<file path="src/rtl/dac_serial_loader.sv">
// Serial loader for AD56x8-class multi-channel DACs: streams one 32-bit SPI frame
// per enabled channel from a snapshot of a host-written code bank.
module dac_serial_loader #(
    parameter int          NUM_CH       = 8,
    parameter int          DATA_W       = 16,
    parameter logic [15:0] DEFAULT_CODE = 16'h8000,
    parameter int          GAP_TICKS    = 1,
    parameter bit          INT_REF      = 1'b0,
    localparam int         CH_W         = (NUM_CH > 1) ? $clog2(NUM_CH) : 1
) (
    input  logic              clk,
    input  logic              reset,
    input  logic              clk_en,
    input  logic              wr_en,
    input  logic [CH_W-1:0]   wr_ch,
    input  logic [DATA_W-1:0] wr_data,
    input  logic [NUM_CH-1:0] ch_mask,
    input  logic              mode,
    input  logic              start,
    output logic              Din,
    output logic              SYNC_bar,
    output logic              busy,
    output logic              done
);

    localparam int          GAP_W     = $clog2(GAP_TICKS) + 1;
    localparam logic [31:0] NUM_CH_U  = NUM_CH;
    localparam logic [31:0] REF_FRAME = 32'h0800_0001;

    typedef enum logic [2:0] {IDLE, REF_GAP, GAP, SHIFT, FINISH} state_t;

    state_t            state, state_next;
    logic [DATA_W-1:0] bank [NUM_CH];
    logic [DATA_W-1:0] snap [NUM_CH];
    logic              snap_mode;
    logic [NUM_CH-1:0] pend, pend_next, pend_clr;
    logic [31:0]       shreg, shreg_next, frame;
    logic [4:0]        bit_cnt, bit_next;
    logic [GAP_W-1:0]  gap_cnt, gap_next;
    logic [CH_W-1:0]   sel;
    logic [3:0]        cmd;
    logic              take;

    assign take = (state == IDLE) && start;

    always_ff @(posedge clk or posedge reset) begin
        if (reset) begin
            for (int i = 0; i < NUM_CH; i++) bank[i] <= DEFAULT_CODE[DATA_W-1:0];
        end else if (wr_en && (32'(wr_ch) < NUM_CH_U)) begin
            bank[wr_ch] <= wr_data;
        end
    end

    // The sweep works only from this copy, so host writes during a sweep land next time.
    always_ff @(posedge clk or posedge reset) begin
        if (reset) begin
            for (int i = 0; i < NUM_CH; i++) snap[i] <= DEFAULT_CODE[DATA_W-1:0];
            snap_mode <= 1'b0;
        end else if (take) begin
            snap      <= bank;
            snap_mode <= mode;
        end
    end

    // Lowest pending channel goes next, giving ascending address order.
    always_comb begin
        sel = '0;
        for (int i = NUM_CH - 1; i >= 0; i--) begin
            if (pend[i]) sel = CH_W'(i);
        end
    end

    always_comb begin
        pend_clr = pend & ~(NUM_CH'(1) << sel);
        if (!snap_mode)          cmd = 4'b0011;
        else if (pend_clr == '0) cmd = 4'b0010;
        else                     cmd = 4'b0000;
        frame = {4'b0000, cmd, 4'(sel), 20'(snap[sel]) << (20 - DATA_W)};
    end

    always_comb begin
        state_next = state;
        pend_next  = pend;
        shreg_next = shreg;
        bit_next   = bit_cnt;
        gap_next   = gap_cnt;
        case (state)
            IDLE: begin
                if (start) begin
                    pend_next = ch_mask;
                    gap_next  = '0;
                    if (INT_REF)           state_next = REF_GAP;
                    else if (|ch_mask)     state_next = GAP;
                    else                   state_next = FINISH;
                end
            end
            REF_GAP, GAP: begin
                if (clk_en) begin
                    if (gap_cnt == GAP_W'(GAP_TICKS - 1)) begin
                        state_next = SHIFT;
                        bit_next   = '0;
                        if (state == REF_GAP) begin
                            shreg_next = REF_FRAME;
                        end else begin
                            shreg_next = frame;
                            pend_next  = pend_clr;
                        end
                    end else begin
                        gap_next = gap_cnt + 1'b1;
                    end
                end
            end
            SHIFT: begin
                if (clk_en) begin
                    if (bit_cnt == 5'd31) begin
                        gap_next   = '0;
                        state_next = (|pend) ? GAP : FINISH;
                    end else begin
                        bit_next   = bit_cnt + 5'd1;
                        shreg_next = {shreg[30:0], 1'b0};
                    end
                end
            end
            FINISH:  state_next = IDLE;
            default: state_next = IDLE;
        endcase
    end

    // Outputs are registered from the next-state decode so the DAC pins never glitch.
    always_ff @(posedge clk or posedge reset) begin
        if (reset) begin
            state    <= IDLE;
            pend     <= '0;
            shreg    <= '0;
            bit_cnt  <= '0;
            gap_cnt  <= '0;
            SYNC_bar <= 1'b1;
            Din      <= 1'b0;
            busy     <= 1'b0;
            done     <= 1'b0;
        end else begin
            state    <= state_next;
            pend     <= pend_next;
            shreg    <= shreg_next;
            bit_cnt  <= bit_next;
            gap_cnt  <= gap_next;
            SYNC_bar <= (state_next != SHIFT);
            Din      <= (state_next == SHIFT) && shreg_next[31];
            busy     <= (state_next != IDLE);
            done     <= (state_next == FINISH);
        end
    end

endmodule

</file>
<file path="config.mk">
export PLATFORM = ihp-sg13g2
export DESIGN_NAME = dac_serial_loader
export DESIGN_NICKNAME = d
export VERILOG_FILES = /design/src/rtl/dac_serial_loader.sv
export SDC_FILE = /design/constraint.sdc
export NUM_CORES = 1
export LEC_CHECK = 0
export BUFFER_PORTS_ARGS = -buffer_cell sg13g2_buf_2
export CORE_UTILIZATION = 43
export CTS_CLUSTER_DIAMETER = 150
export DETAILED_ROUTE_END_ITERATION = 8
export PLACE_DENSITY_LB_ADDON = 0.3
export SKIP_LAST_GASP = 1
export SLEW_MARGIN = 20
export SYNTH_ARGS = -nofsm -noshare
export SYNTH_HDL_FRONTEND = slang
export SYNTH_SLANG_ARGS = --single-unit
</file>
<file path="constraint.sdc">
create_clock -name clk -period 17.3 [get_ports clk]
set_clock_uncertainty 0.05 [all_clocks]
set_input_delay 3.46 -clock clk [delete_from_list [all_inputs] [get_ports clk]]
set_output_delay 3.46 -clock clk [all_outputs]
set_load 0.01 [all_outputs]
</file>
Word-level counts from Yosys, hierarchy flattened:

Cells that the tools add are included.

* add/sub/neg operators: 2
* multipliers: 0
* div/mod/pow operators: 0
* $lt $le $gt $ge: 3
* equal/unequal tests: 14
* shift-type cells: 1
* mux-type cells: 46
* bitwise operators: 4
* reductions and logical operators: 15

Operators with widths (number)
* bitwise mux 128 bit: 1
* two-way mux 32 bit: 4
* case mux 32 bit (2 select lines): 1
* binary-select mux 16 bit (select 3 bit): 1
* demux 16 bit (select 3 bit): 1
* two-way mux 16 bit: 3
* two-way mux 3 bit: 15
* two-way mux 8 bit: 4
* two-way mux 28 bit: 1
* two-way mux 5 bit: 4
* case mux 8 bit (2 select lines): 1
* OR reduction 8 bit: 2
* AND reduction 5 bit: 3
* != test 2 bit, second input constant: 7
* case mux 5 bit (2 select lines): 1
* == test 3 x 2 -> 1 bit, second input constant: 3
* case mux 3 bit (3 select lines): 1
* AND 8 bit: 1
* >= comparator 4 bit, second input constant: 2
* logical NOT 8 bit: 1
* inverter 3 -> 4 bit: 2
* inverter 8 bit: 1
* << shifter 1 x 3 -> 8 bit, first input constant: 1
* nonzero test 3 bit: 2
* 14 further kinds: 22

* register bits after elaboration: 310
* bits in latches: 0
* memory bits (writable): 0
* memory bits (read-only): 0
* bits of input ports: 33
* word-level logic and storage cells: 112
* memories kept: 0

Longest topological paths before layout:

Gate-level depths: netlist (run 1).

* word-level depth: 19
* depth in mapped cells: 10
* gate-level depth less buffers: 6

Least setup slack after synthesis (run 1):

No wires, ideal clock.

* path kind: input-to-reg
* from: input port clk_en
* to: register snap[100] in the netlist's numbering
* library setup time: 0.122 ns
* data arrival time: 4.244 ns
* data required time: 17.128 ns
* slack: 12.884 ns
* stages on the path: 7
* path buffers: 3
* cells stage by stage: nand2_2 -> a21o_1 -> buf_4 -> nor2_2 -> buf_16 -> buf_16 -> mux2_1

RTL lines
* start: declaration: RTL line 13 `input logic clk_en,`
* end signal: assignment: RTL line 60 `snap <= bank;`
* end: declaration: RTL line 34 `logic [DATA_W-1:0] snap [NUM_CH];`

==> Flow_metrics.wiki, run 1 <==
{| class="wikitable"
! Metric !! Value
|-
| Result of the run || finished clean
|-
| Element type at the critical path end || register
|-
| Post-cts resize count || 0
|-
| Final cell utilization of the core || 46.4%
|-
| Chip Width || 275 um
|-
| Max VDD drop || 0.000806 V
|-
| Count of clock tree sinks || 308
|-
| Critical path buffer and inverter count || 5
|-
| Unrepaired setup endpoints after global routing || false
|-
| CORE AREA || 57,000 sq um
|-
| Cell Count, Final, Fillers Out || 1,105
|-
| Combinational Power Share || 12.1%
|-
| Cell seen most often among critical-path stages || buf_1
|-
| Avg WL per Cell || 35.1 um
|-
| Final period demand of the worst path || 5.01 ns
|-
| Height of the die || 275 um
|-
| Count of nets after finishing || 1,138
|-
| Worst hold slack || 0.235 ns
|-
| Post-synthesis instance total || 986
|-
| Crit path required time || 17.43 ns
|-
| Overall Power || 2.14 mW
|-
| Inserted Clock Buffers || 48
|-
| Slew @ Worst Pin || 0.980 ns
|-
| Total global routing overflow || 0
|-
| Pleak || 2110 nW
|-
| Number of global-route vias before repair || 8,436
|-
| Detailed-routing wirelength on Metal2 || 19,200 um
|-
| Post-synthesis to final-layout area growth || 6.96%
|-
| Worst setup SP type || input port
|-
| Post-route DRC || 0
|-
| CP Cell Sequence || buf_2 -> nand2_2 -> a21o_1 -> nor2_2 -> buf_1 -> buf_1 -> buf_1 -> buf_1 -> mux2_1
|-
| Post-synthesis average cell area || 25.1 sq um
|-
| Switching Fraction || 17.8%
|-
| DRT Wirelength || 38,700 um
|-
| Clock tree from TritonCTS || done
|-
| Endpoints failing hold || 0
|-
| Worst-path clk slew || 0.02 ns
|-
| Maximum fanout along the worst path || 8
|-
| Metal4 layer wire length in the routed design || 1090 um
|-
| Total count of max-transition violations in the final report || 0
|-
| Net switching power figure || 0.381 mW
|-
| Worst-skew pair later-pin latency || 0.31 ns
|-
| Post-synth top flop || dfrbpq_1
|-
| Synth Register Bits || 308
|-
| Highest routed layer || Metal4
|-
| Class of the most critical setup path || input port to register
|-
| Register share of total power || 61.0%
|-
| Most used cells in the layout excluding fill and tap cells || 308 x dfrbpq_1, 280 x mux2_1, 120 x buf_1
|-
| Clk network pwr share || 26.9%
|-
| Global Route Usage Sum || 6.77%
|-
| Antenna Diode Count || 0
|-
| Delay of the slowest cell on the worst path || 0.25 ns
|-
| Worst hold path class || register to register
|-
| Number of antenna violations at the first check in global routing || 0
|-
| Count of standard-cell rows || 63
|-
| Portion of the post-synthesis area used by sequential elements || 60.9%
|-
| Pin count of the biggest net entering global routing || 9
|-
| Cell with the largest stage delay on the worst path || buf_1
|-
| Full die area || 75,600 sq um
|-
| Most common library cell in the layout ignoring fill and taps || dfrbpq_1
|-
| Kind of cell with the highest combined delay on the critical path || buffers and inverters
|-
| Data arrival time at the worst-slack endpoint || 5.14 ns
|-
| Antenna-violating nets left || 0
|-
| Via-to-Cell Ratio || 6.87
|-
| Global-route wire length before repair || 60,200 um
|-
| Sum of negative setup slack || 0 ns
|-
| Placed cell count || 1,055
|-
| Worst slew margin relative to its limit || 60.9%
|-
| Yosys warning count || 1
|-
| Total power per unit cell area || 80.7 nW/um^2
|-
| Netlist cell types || 37
|-
| Clk root buf || buf_8
|-
| Number of buffer cells added on primary ports || 36
|-
| Pre-Repair DR Iteration Count || 4
|-
| Post-CTS setup buffers || 0
|-
| Post-cts hold buffer count || 0
|-
| Total length of routed Metal3 wires || 18,500 um
|-
| Peak clock frequency supported by timing || 0.200 GHz
|-
| Total of endpoints with negative setup slack in the final report || 0
|-
| Routed via count || 7,596
|-
| Number of levels the H-tree was split into || 3
|-
| Max-Cap Viols || 0
|-
| Final critical-path share of the clock period || 28.9%
|-
| Int Power || 1.75 mW
|-
| Detailed Place HPWL || 28,000 um
|-
| Final weighted congestion of routability-driven global placement || 0.463
|-
| Number of nets in the synthesized netlist || 1,019
|-
| Layout cell share with drive strength beyond 1 || 9.32%
|-
| Number of tap cells added at floorplan || 0
|-
| Buffer levels on the longest clock path || 3
|-
| Number of placed I/O pins || 37
|-
| Number of max-fanout violations in the final report || 0
|-
| Area of the mapped netlist || 24,800 sq um
|-
| Starting Density || 43.4%
|-
| Number of design-rule violations left by the first detailed-router iteration || 339
|-
| Register-to-register path setup slack || 14.70 ns
|}
==> flip-flops by register name, summed over array words and instances, names as in the netlist <==
| name | count |
|---|---|
| pend | 8 |
| shreg | 32 |
| bit_cnt | 5 |
| Din | 1 |
| bank | 128 |
| done | 1 |
| SYNC_bar | 1 |
| snap | 128 |
| snap_mode | 1 |
| busy | 1 |
| state | 2 |
==> cells by family (layout without fill, tap and decap cells) <==
kind of cell | Yosys count | in the layout | synth area share, %
AO/OA/AOI/OAI | 121 | 121 | 5.84
flip-flops | 308 | 308 | 60.9
multiplexers | 282 | 282 | 20.8
XOR/XNOR | 3 | 3 | 0.176
buffers and inverters | 115 | 234 | 6.72
AND/OR/NAND/NOR | 157 | 157 | 5.53
==> path summary, 6_finish.rpt <==
kind | from | to | cells past startpoint
min reg2reg | bank[15]$_DFFE_PP1P_ | bank[15]$_DFFE_PP1P_ | 2
min | bank[15]$_DFFE_PP1P_ | bank[15]$_DFFE_PP1P_ | 2
max | clk_en | snap[93]$_DFFE_PP0P_ | 9
max in group asynchronous | reset | snap[106]$_DFFE_PP0P_ | 8
min in group asynchronous | reset | bank[20]$_DFFE_PP0P_ | 2
max reg2reg | pend[3]$_DFFE_PP0P_ | shreg[10]$_DFFE_PP0P_ | 8
==> synthesized netlist by cell type (2+ instances only) <==
master    number  share of area (%)
nand2_1       49                1.4
nand3_1        9               0.33
nor3_1         2              0.073
buf_16        15                2.7
buf_4         14               0.82
nand2_2        2              0.088
dfrbpq_1     308                 61
nand2b_1      24               0.88
nor4_1         2              0.088
nor2_1        32               0.94
nor2b_2        2               0.10
a22oi_1       30                1.3
nand2b_2       2               0.12
mux2_1       280                 21
and2_1         5               0.18
buf_1         32               0.94
nor2b_1        3               0.11
mux4_1         2               0.31
a21o_1         5               0.26
o21ai_1       22               0.81
a221oi_1      50                2.9
or3_1          3               0.15
buf_8         11                1.0
xnor2_1        2               0.12
a21oi_1       13               0.48
or2_1          8               0.29
inv_1         28               0.62
nor4_2         2               0.18
buf_2         15               0.55
nor2_2         7               0.31
==> per-layer routing <==
metal / vias up / track usage, %
Metal1: 4002 / -
Metal2: 3513 / 15.8
Metal3: 81 / 11.6
Metal4: 0 / 0
Metal5: - / 0
==> metrics by stage <==
stage / area (sq um) / setup slack (ns)
floorplan: 24800 / 8.39
global placement: 24500 / 12.02
detailed placement: 24500 / 11.97
CTS: 26500 / 12.30
global route: 26500 / 12.18
finish: 26500 / 12.29
==> layout make-up <==
type	instances	area, sq um
Timing Repair Buffer	156	1200
Multi-Input combinational cell	563	8020
Sequential cell	308	15100
Inverter	28	152
Clock inverter	1	10.9
Fill cell	3088	30500
Clock buffer	49	2030
==> worst reg2reg max path, stage by stage, from the launching register on <==
cell and delay (ns):
dfrbpq_1 0.29, nor2_2 0.07, a221oi_1 0.78, buf_1 0.41, buf_1 0.29, mux2_1 0.17
nand2_1 0.06, a221oi_1 0.24, nand2b_1 0.12
==> power by group through the flow <==
stage	Sequential, mW	Combinational (mW)	Clock (mW)
after floorplan	1.30	0.235	0
after global placement	1.31	0.258	0
after detailed placement	1.31	0.262	0
after CTS	1.30	0.263	0.580
after global routing	1.32	0.289	0.606
final	1.30	0.259	0.575
No activity file was read; power rests on OpenSTA's default activity.
==> inputs of run 2 (changes only) <==
==> constraint.sdc (replaced) <==
create_clock -name clk -period 5.1 [get_ports clk]
set_clock_uncertainty 0.05 [all_clocks]
set_input_delay 1.02 -clock clk [delete_from_list [all_inputs] [get_ports clk]]
set_output_delay 1.02 -clock clk [all_outputs]
set_load 0.01 [all_outputs]
==> Flow_metrics.wiki, run 2 (synthesized netlist as in run 1, its figures left out) <==
{| class="wikitable"
! Metric !! Value
|-
| Result of the run || finished clean
|-
| Total global routing overflow || 0 (unchanged)
|-
| Final period demand of the worst path || 2.58 ns
|-
| Pin count of the biggest net entering global routing || 9 (unchanged)
|-
| Maximum fanout along the worst path || 8 (unchanged)
|-
| Class of the most critical setup path || input port to register
|-
| Total power per unit cell area || 274 nW/um^2 (+240%)
|-
| Antenna-violating nets left || 0 (unchanged)
|-
| Worst-path clk slew || 0.03 ns (about the same)
|-
| Metal4 layer wire length in the routed design || 236 um (-78%)
|-
| Post-CTS setup buffers || 0 (unchanged)
|-
| Most used cells in the layout excluding fill and tap cells || 308 x dfrbpq_1, 280 x mux2_1, 114 x buf_1
|-
| Most common library cell in the layout ignoring fill and taps || dfrbpq_1
|-
| Highest routed layer || Metal4
|-
| Max-Cap Viols || 0 (unchanged)
|-
| Number of design-rule violations left by the first detailed-router iteration || 335 (-1.2%)
|-
| Detailed Place HPWL || 27,700 um (-1.2%)
|-
| Global-route wire length before repair || 58,400 um (-2.9%)
|-
| Filler instances || 3,117 (+0.94%)
|-
| Pleak || 2100 nW (-0.18%)
|-
| Total count of max-transition violations in the final report || 0 (unchanged)
|-
| Crit Reg-Reg Startpoint || pend[3]$_DFFE_PP0P_
|-
| Count of nets after finishing || 1,134 (-0.35%)
|-
| Element type at the critical path end || register
|-
| Worst-skew pair later-pin latency || 0.31 ns (about the same)
|-
| Avg WL per Cell || 34.1 um (-2.9%)
|-
| Pre-Repair DR Iteration Count || 4 (unchanged)
|-
| Total length of routed Metal3 wires || 17,600 um (-4.8%)
|-
| Detailed-routing wirelength on Metal2 || 19,700 um (+2.6%)
|-
| Overall Power || 7.24 mW (+240%)
|-
| Final weighted congestion of routability-driven global placement || 0.466 (+0.52%)
|-
| Clock tree from TritonCTS || done
|-
| CORE AREA || 57,000 sq um (unchanged)
|-
| Endpoints failing hold || 0 (unchanged)
|-
| Worst hold path class || register to register
|-
| Critical path origin || clk_en
|-
| Clk root buf || buf_8
|-
| Number of max-fanout violations in the final report || 0 (unchanged)
|-
| Via-to-Cell Ratio || 6.73 (-2.1%)
|-
| Inserted Clock Buffers || 48 (unchanged)
|-
| Worst setup SP type || input port
|-
| Crit path required time || 5.24 ns (-12.19 ns)
|-
| Post-route DRC || 0 (unchanged)
|-
| Final critical-path share of the clock period || 50.6%
|-
| Registers with the highest flip-flop counts || bank (128), snap (128), shreg (32)
|-
| Number of placed I/O pins || 37 (unchanged)
|-
| Number of tap cells added at floorplan || 0 (unchanged)
|-
| Total of endpoints with negative setup slack in the final report || 0 (unchanged)
|-
| Global Route Usage Sum || 6.58% (-0.18 points)
|-
| Layout cell share with drive strength beyond 1 || 9.63% (+0.31 points)
|-
| Number of antenna violations at the first check in global routing || 0 (unchanged)
|-
| Peak clock frequency supported by timing || 0.387 GHz
|-
| Count of standard-cell rows || 63 (unchanged)
|-
| Post-cts resize count || 0 (unchanged)
|-
| Count of clock tree sinks || 308 (unchanged)
|-
| Worst slew margin relative to its limit || 60.3% (-0.63 points)
|-
| Slew @ Worst Pin || 0.996 ns (+0.0159 ns)
|-
| Number of buffer cells added on primary ports || 36 (unchanged)
|-
| DRT Wirelength || 37,500 um (-3.2%)
|-
| Routed via count || 7,413 (-2.4%)
|-
| Buffer levels on the longest clock path || 3 (unchanged)
|-
| Chip Width || 275 um (unchanged)
|-
| Post-cts hold buffer count || 0 (unchanged)
|-
| Max VDD drop || 0.00267 V (+230%)
|-
| Antenna Diode Count || 0 (unchanged)
|-
| Sum of negative setup slack || 0 ns (unchanged)
|-
| Post-synthesis to final-layout area growth || 6.86% (about the same)
|-
| Height of the die || 275 um (unchanged)
|-
| Number of global-route vias before repair || 8,269 (-2.0%)
|-
| Unrepaired setup endpoints after global routing || false
|-
| Data arrival time at the worst-slack endpoint || 2.72 ns (-2.42 ns)
|-
| Hold_sp || bank[111]$_DFFE_PP1P_
|-
| Starting Density || 43.4% (unchanged)
|-
| Full die area || 75,600 sq um (unchanged)
|-
| Number of levels the H-tree was split into || 3 (unchanged)
|}
==> run 2: per-stage QoR <==
stage | setup WS, ns | hold WS, ns | utilization [%] | cells | area [sq um]
final | 2.52 | 0.235 | 46.4 | 1101 | 26500
after floorplan | 1.20 | 0.213 | - | 986 | 24800
after CTS | 2.38 | 0.235 | 46.4 | 1101 | 26500
after detailed placement | 2.20 | 0.228 | 42.8 | 1051 | 24400
after global placement | 2.24 | 0.222 | 42.8 | 1051 | 24400
after global routing | 2.23 | 0.248 | 46.4 | 1101 | 26500
==> run 2: layout make-up <==
| class | count | area (sq um) | area share, % |
|---|---|---|---|
| timing repair buffer | 152 | 1170 | 4.43 |
| clock inverter | 1 | 10.9 | 0.0411 |
| inverter | 28 | 154 | 0.583 |
| sequential | 308 | 15100 | 57.0 |
| multi-input combinational | 563 | 8020 | 30.3 |
| clock buffer | 49 | 2030 | 7.66 |
==> run 2: critical path, stage by stage <==
cell and delay [ns]:
buf_2 0.07, nand2_2 0.10, a21o_1 0.23, nor2_2 0.20, buf_2 0.20, buf_1 0.23
buf_1 0.22, buf_1 0.24, mux2_1 0.20
==> run 2: power by group <==
part / total [mW] / internal, mW / switching, mW
clock: 1.95 / 1.27 / 0.678
combinational: 0.877 / 0.510 / 0.367
sequential: 4.42 / 4.18 / 0.241
==> run 2: metal layers <==
| metal | track usage (%) | vias to the layer above |
|---|---|---|
| Metal5 | 0 | - |
| Metal4 | 0 | 0 |
| Metal3 | 11.2 | 47 |
| Metal2 | 15.6 | 3380 |
| Metal1 | - | 3986 |
==> run 2: path summary, 6_finish.rpt <==
kind | end | slack [ns] | depth (start not counted)
worst max-delay path | snap[93]$_DFFE_PP0P_ | 2.52 | 9
max in group asynchronous | shreg[25]$_DFFE_PP0P_ | 2.87 | 7
worst min-delay path | bank[111]$_DFFE_PP1P_ | 0.23 | 2
min in group asynchronous | snap[4]$_DFFE_PP0P_ | 0.92 | 2
worst max register to register | shreg[13]$_DFFE_PP0P_ | 2.54 | 8
worst min register to register | bank[111]$_DFFE_PP1P_ | 0.23 | 2
==> inputs of run 3 (changes only) <==
==> constraint.sdc (replaced) <==
create_clock -name clk -period 2.45 [get_ports clk]
set_clock_uncertainty 0.05 [all_clocks]
set_input_delay 0.49 -clock clk [delete_from_list [all_inputs] [get_ports clk]]
set_output_delay 0.49 -clock clk [all_outputs]
set_load 0.01 [all_outputs]
==> Flow_metrics.wiki, run 3 (synthesized netlist as in run 1, its figures left out) <==
{| class="wikitable"
! Metric !! Value
|-
| Height of the die || 275 um (unchanged)
|-
| Most common library cell in the layout ignoring fill and taps || dfrbpq_1
|-
| Class of the most critical setup path || register to register
|-
| Total global routing overflow || 0 (unchanged)
|-
| Worst setup SP type || register
|-
| Pre-Repair DR Iteration Count || 4 (unchanged)
|-
| Final weighted congestion of routability-driven global placement || 0.464 (-0.28%)
|-
| Cell with the largest stage delay on the worst path || buf_1
|-
| Full die area || 75,600 sq um (unchanged)
|-
| Total count of max-transition violations in the final report || 0 (unchanged)
|-
| Total of endpoints with negative setup slack in the final report || 0 (unchanged)
|-
| Cell seen most often among critical-path stages || a221oi_1
|-
| Post-cts resize count || 0 (unchanged)
|-
| Worst-skew pair later-pin latency || 0.31 ns (about the same)
|-
| Chip Width || 275 um (unchanged)
|-
| Number of global-route vias before repair || 8,242 (-0.33%)
|-
| Number of design-rule violations left by the first detailed-router iteration || 291 (-13%)
|-
| CORE AREA || 57,000 sq um (unchanged)
|-
| Post-synthesis to final-layout area growth || 8.06%
|-
| Detailed Place HPWL || 28,300 um (+2.3%)
|-
| Global Route Usage Sum || 6.68% (+0.094 points)
|-
| Count of standard-cell rows || 63 (unchanged)
|-
| Global-route wire length before repair || 58,800 um (+0.54%)
|-
| Antenna-violating nets left || 0 (unchanged)
|-
| Worst slew margin relative to its limit || 79.2% (+19 points)
|-
| Post-CTS setup buffers || 0 (unchanged)
|-
| Antenna Diode Count || 0 (unchanged)
|-
| Overall Power || 15.1 mW (+110%)
|-
| Starting Density || 43.4% (unchanged)
|-
| Number of antenna violations at the first check in global routing || 0 (unchanged)
|-
| Element type at the critical path end || register
|-
| Number of tap cells added at floorplan || 0 (unchanged)
|-
| Layout cell share with drive strength beyond 1 || 11.5% (+1.9 points)
|-
| Delay of the slowest cell on the worst path || 0.29 ns (+0.05 ns)
|-
| Number of max-fanout violations in the final report || 0 (unchanged)
|-
| Number of buffer cells added on primary ports || 36 (unchanged)
|-
| Most used cells in the layout excluding fill and tap cells || 308 x dfrbpq_1, 280 x mux2_1, 118 x buf_1
|-
| Total power per unit cell area || 564 nW/um^2 (+110%)
|-
| Pleak || 2100 nW (-0.23%)
|-
| Avg WL per Cell || 34.1 um (about the same)
|-
| Via-to-Cell Ratio || 6.70 (-0.52%)
|-
| Placed cell count || 1,079 (+2.7%)
|-
| Number of levels the H-tree was split into || 3 (unchanged)
|-
| Clock tree from TritonCTS || done
|-
| Final critical-path share of the clock period || 77.5%
|-
| Cell Count, Final, Fillers Out || 1,129 (+2.5%)
|-
| Routed via count || 7,562 (+2.0%)
|-
| Data arrival time at the worst-slack endpoint || 2.04 ns (-0.68 ns)
|-
| Max-Cap Viols || 0 (unchanged)
|-
| Registers with the highest flip-flop counts || bank (128), snap (128), shreg (32)
|-
| Clk root buf || buf_8
|-
| Worst-path clk slew || 0.02 ns (about the same)
|-
| DRT Wirelength || 38,400 um (+2.5%)
|-
| Maximum fanout along the worst path || 8 (unchanged)
|-
| Result of the run || finished clean
|-
| Peak clock frequency supported by timing || 0.527 GHz
|-
| Inserted Clock Buffers || 48 (unchanged)
|-
| Worst hold path class || register to register
|-
| CP Cell Sequence || nor2_2 -> a221oi_1 -> buf_1 -> buf_2 -> mux2_1 -> nand2_1 -> a221oi_1 -> nand2b_1
|-
| Buffer levels on the longest clock path || 3 (unchanged)
|-
| Count of nets after finishing || 1,162 (+2.5%)
|-
| Final period demand of the worst path || 1.90 ns
|-
| Post-route design area || 26,800 sq um (+1.1%)
|-
| Sum of negative setup slack || 0 ns (unchanged)
|-
| Max VDD drop || 0.00471 V (+76%)
|-
| Filler instances || 3,081 (-1.2%)
|-
| Slew @ Worst Pin || 0.523 ns (-0.473 ns)
|-
| Endpoints failing hold || 0 (unchanged)
|-
| Count of clock tree sinks || 308 (unchanged)
|-
| Post-cts hold buffer count || 0 (unchanged)
|-
| Total placed instance area || 24,700 sq um (+1.2%)
|-
| Post-route DRC || 0 (unchanged)
|-
| Number of placed I/O pins || 37 (unchanged)
|-
| Crit path required time || 2.59 ns (-2.65 ns)
|-
| Unrepaired setup endpoints after global routing || false
|-
| Pin count of the biggest net entering global routing || 9 (unchanged)
|}
[run 3: cell count changes in the layout (fill, tap and decap cells not counted), sizes merged]
cell,before,now
buf,201,229
[run 3: worst max-delay path: cells and delay by family, from the launching register on]
kind                   cells  cell delay, ns
muxes                      1            0.16
AOI/OAI and AO/OA          2            0.50
and+or+nand+nor            3            0.24
DFF                        1            0.28
buffers and inverters      2            0.53
[run 3: final cells by class]
| type | instances | area [sq um] | share of cell area, % |
|---|---|---|---|
| clock inverter | 1 | 10.9 | 0.0407 |
| inverter | 28 | 158 | 0.590 |
| multi-input combinational | 563 | 8020 | 30.0 |
| timing repair buffer | 180 | 1460 | 5.47 |
| sequential | 308 | 15100 | 56.4 |
| clock buffer | 49 | 2030 | 7.57 |
[run 3: final timing paths]
check	startpoint	end	slack [ns]	depth (start not counted)
setup reg to reg	pend[3]$_DFFE_PP0P_	shreg[16]$_DFFE_PP0P_	0.55	8
hold / removal	bank[15]$_DFFE_PP1P_	bank[15]$_DFFE_PP1P_	0.24	2
hold reg to reg	bank[15]$_DFFE_PP1P_	bank[15]$_DFFE_PP1P_	0.24	2
setup / recovery	pend[3]$_DFFE_PP0P_	shreg[16]$_DFFE_PP0P_	0.55	8
max in group asynchronous	reset	snap[75]$_DFFE_PP0P_	1.27	5
min in group asynchronous	reset	bank[67]$_DFFE_PP0P_	0.39	2
[run 3: per-stage QoR]
step | hold WS (ns) | utilization, % | setup WS (ns)
after detailed placement | 0.226 | 43.4 | 0.489
after global routing | 0.249 | 46.9 | 0.366
after CTS | 0.234 | 46.9 | 0.526
after floorplan | 0.213 | - | 0.360
final | 0.236 | 46.9 | 0.551
after global placement | 0.222 | 43.4 | 0.538
[run 3: where the power goes]
part	switching, mW	total [mW]	internal, mW
Clock	1.41	4.05	2.64
Sequential	0.505	9.20	8.69
Combinational	0.769	1.85	1.08
[run 3: per-layer routing]
| layer | track usage (%) | part of all wire, % | vias to the layer above | wire length (um) |
|---|---|---|---|---|
| Metal5 | 0 | 0 | - | 0 |
| Metal4 | 0.0850 | 1.3 | 0 | 504 |
| Metal3 | 11.4 | 47 | 66 | 18000 |
| Metal2 | 15.6 | 52 | 3453 | 19900 |
| Metal1 | - | - | 4043 | - |
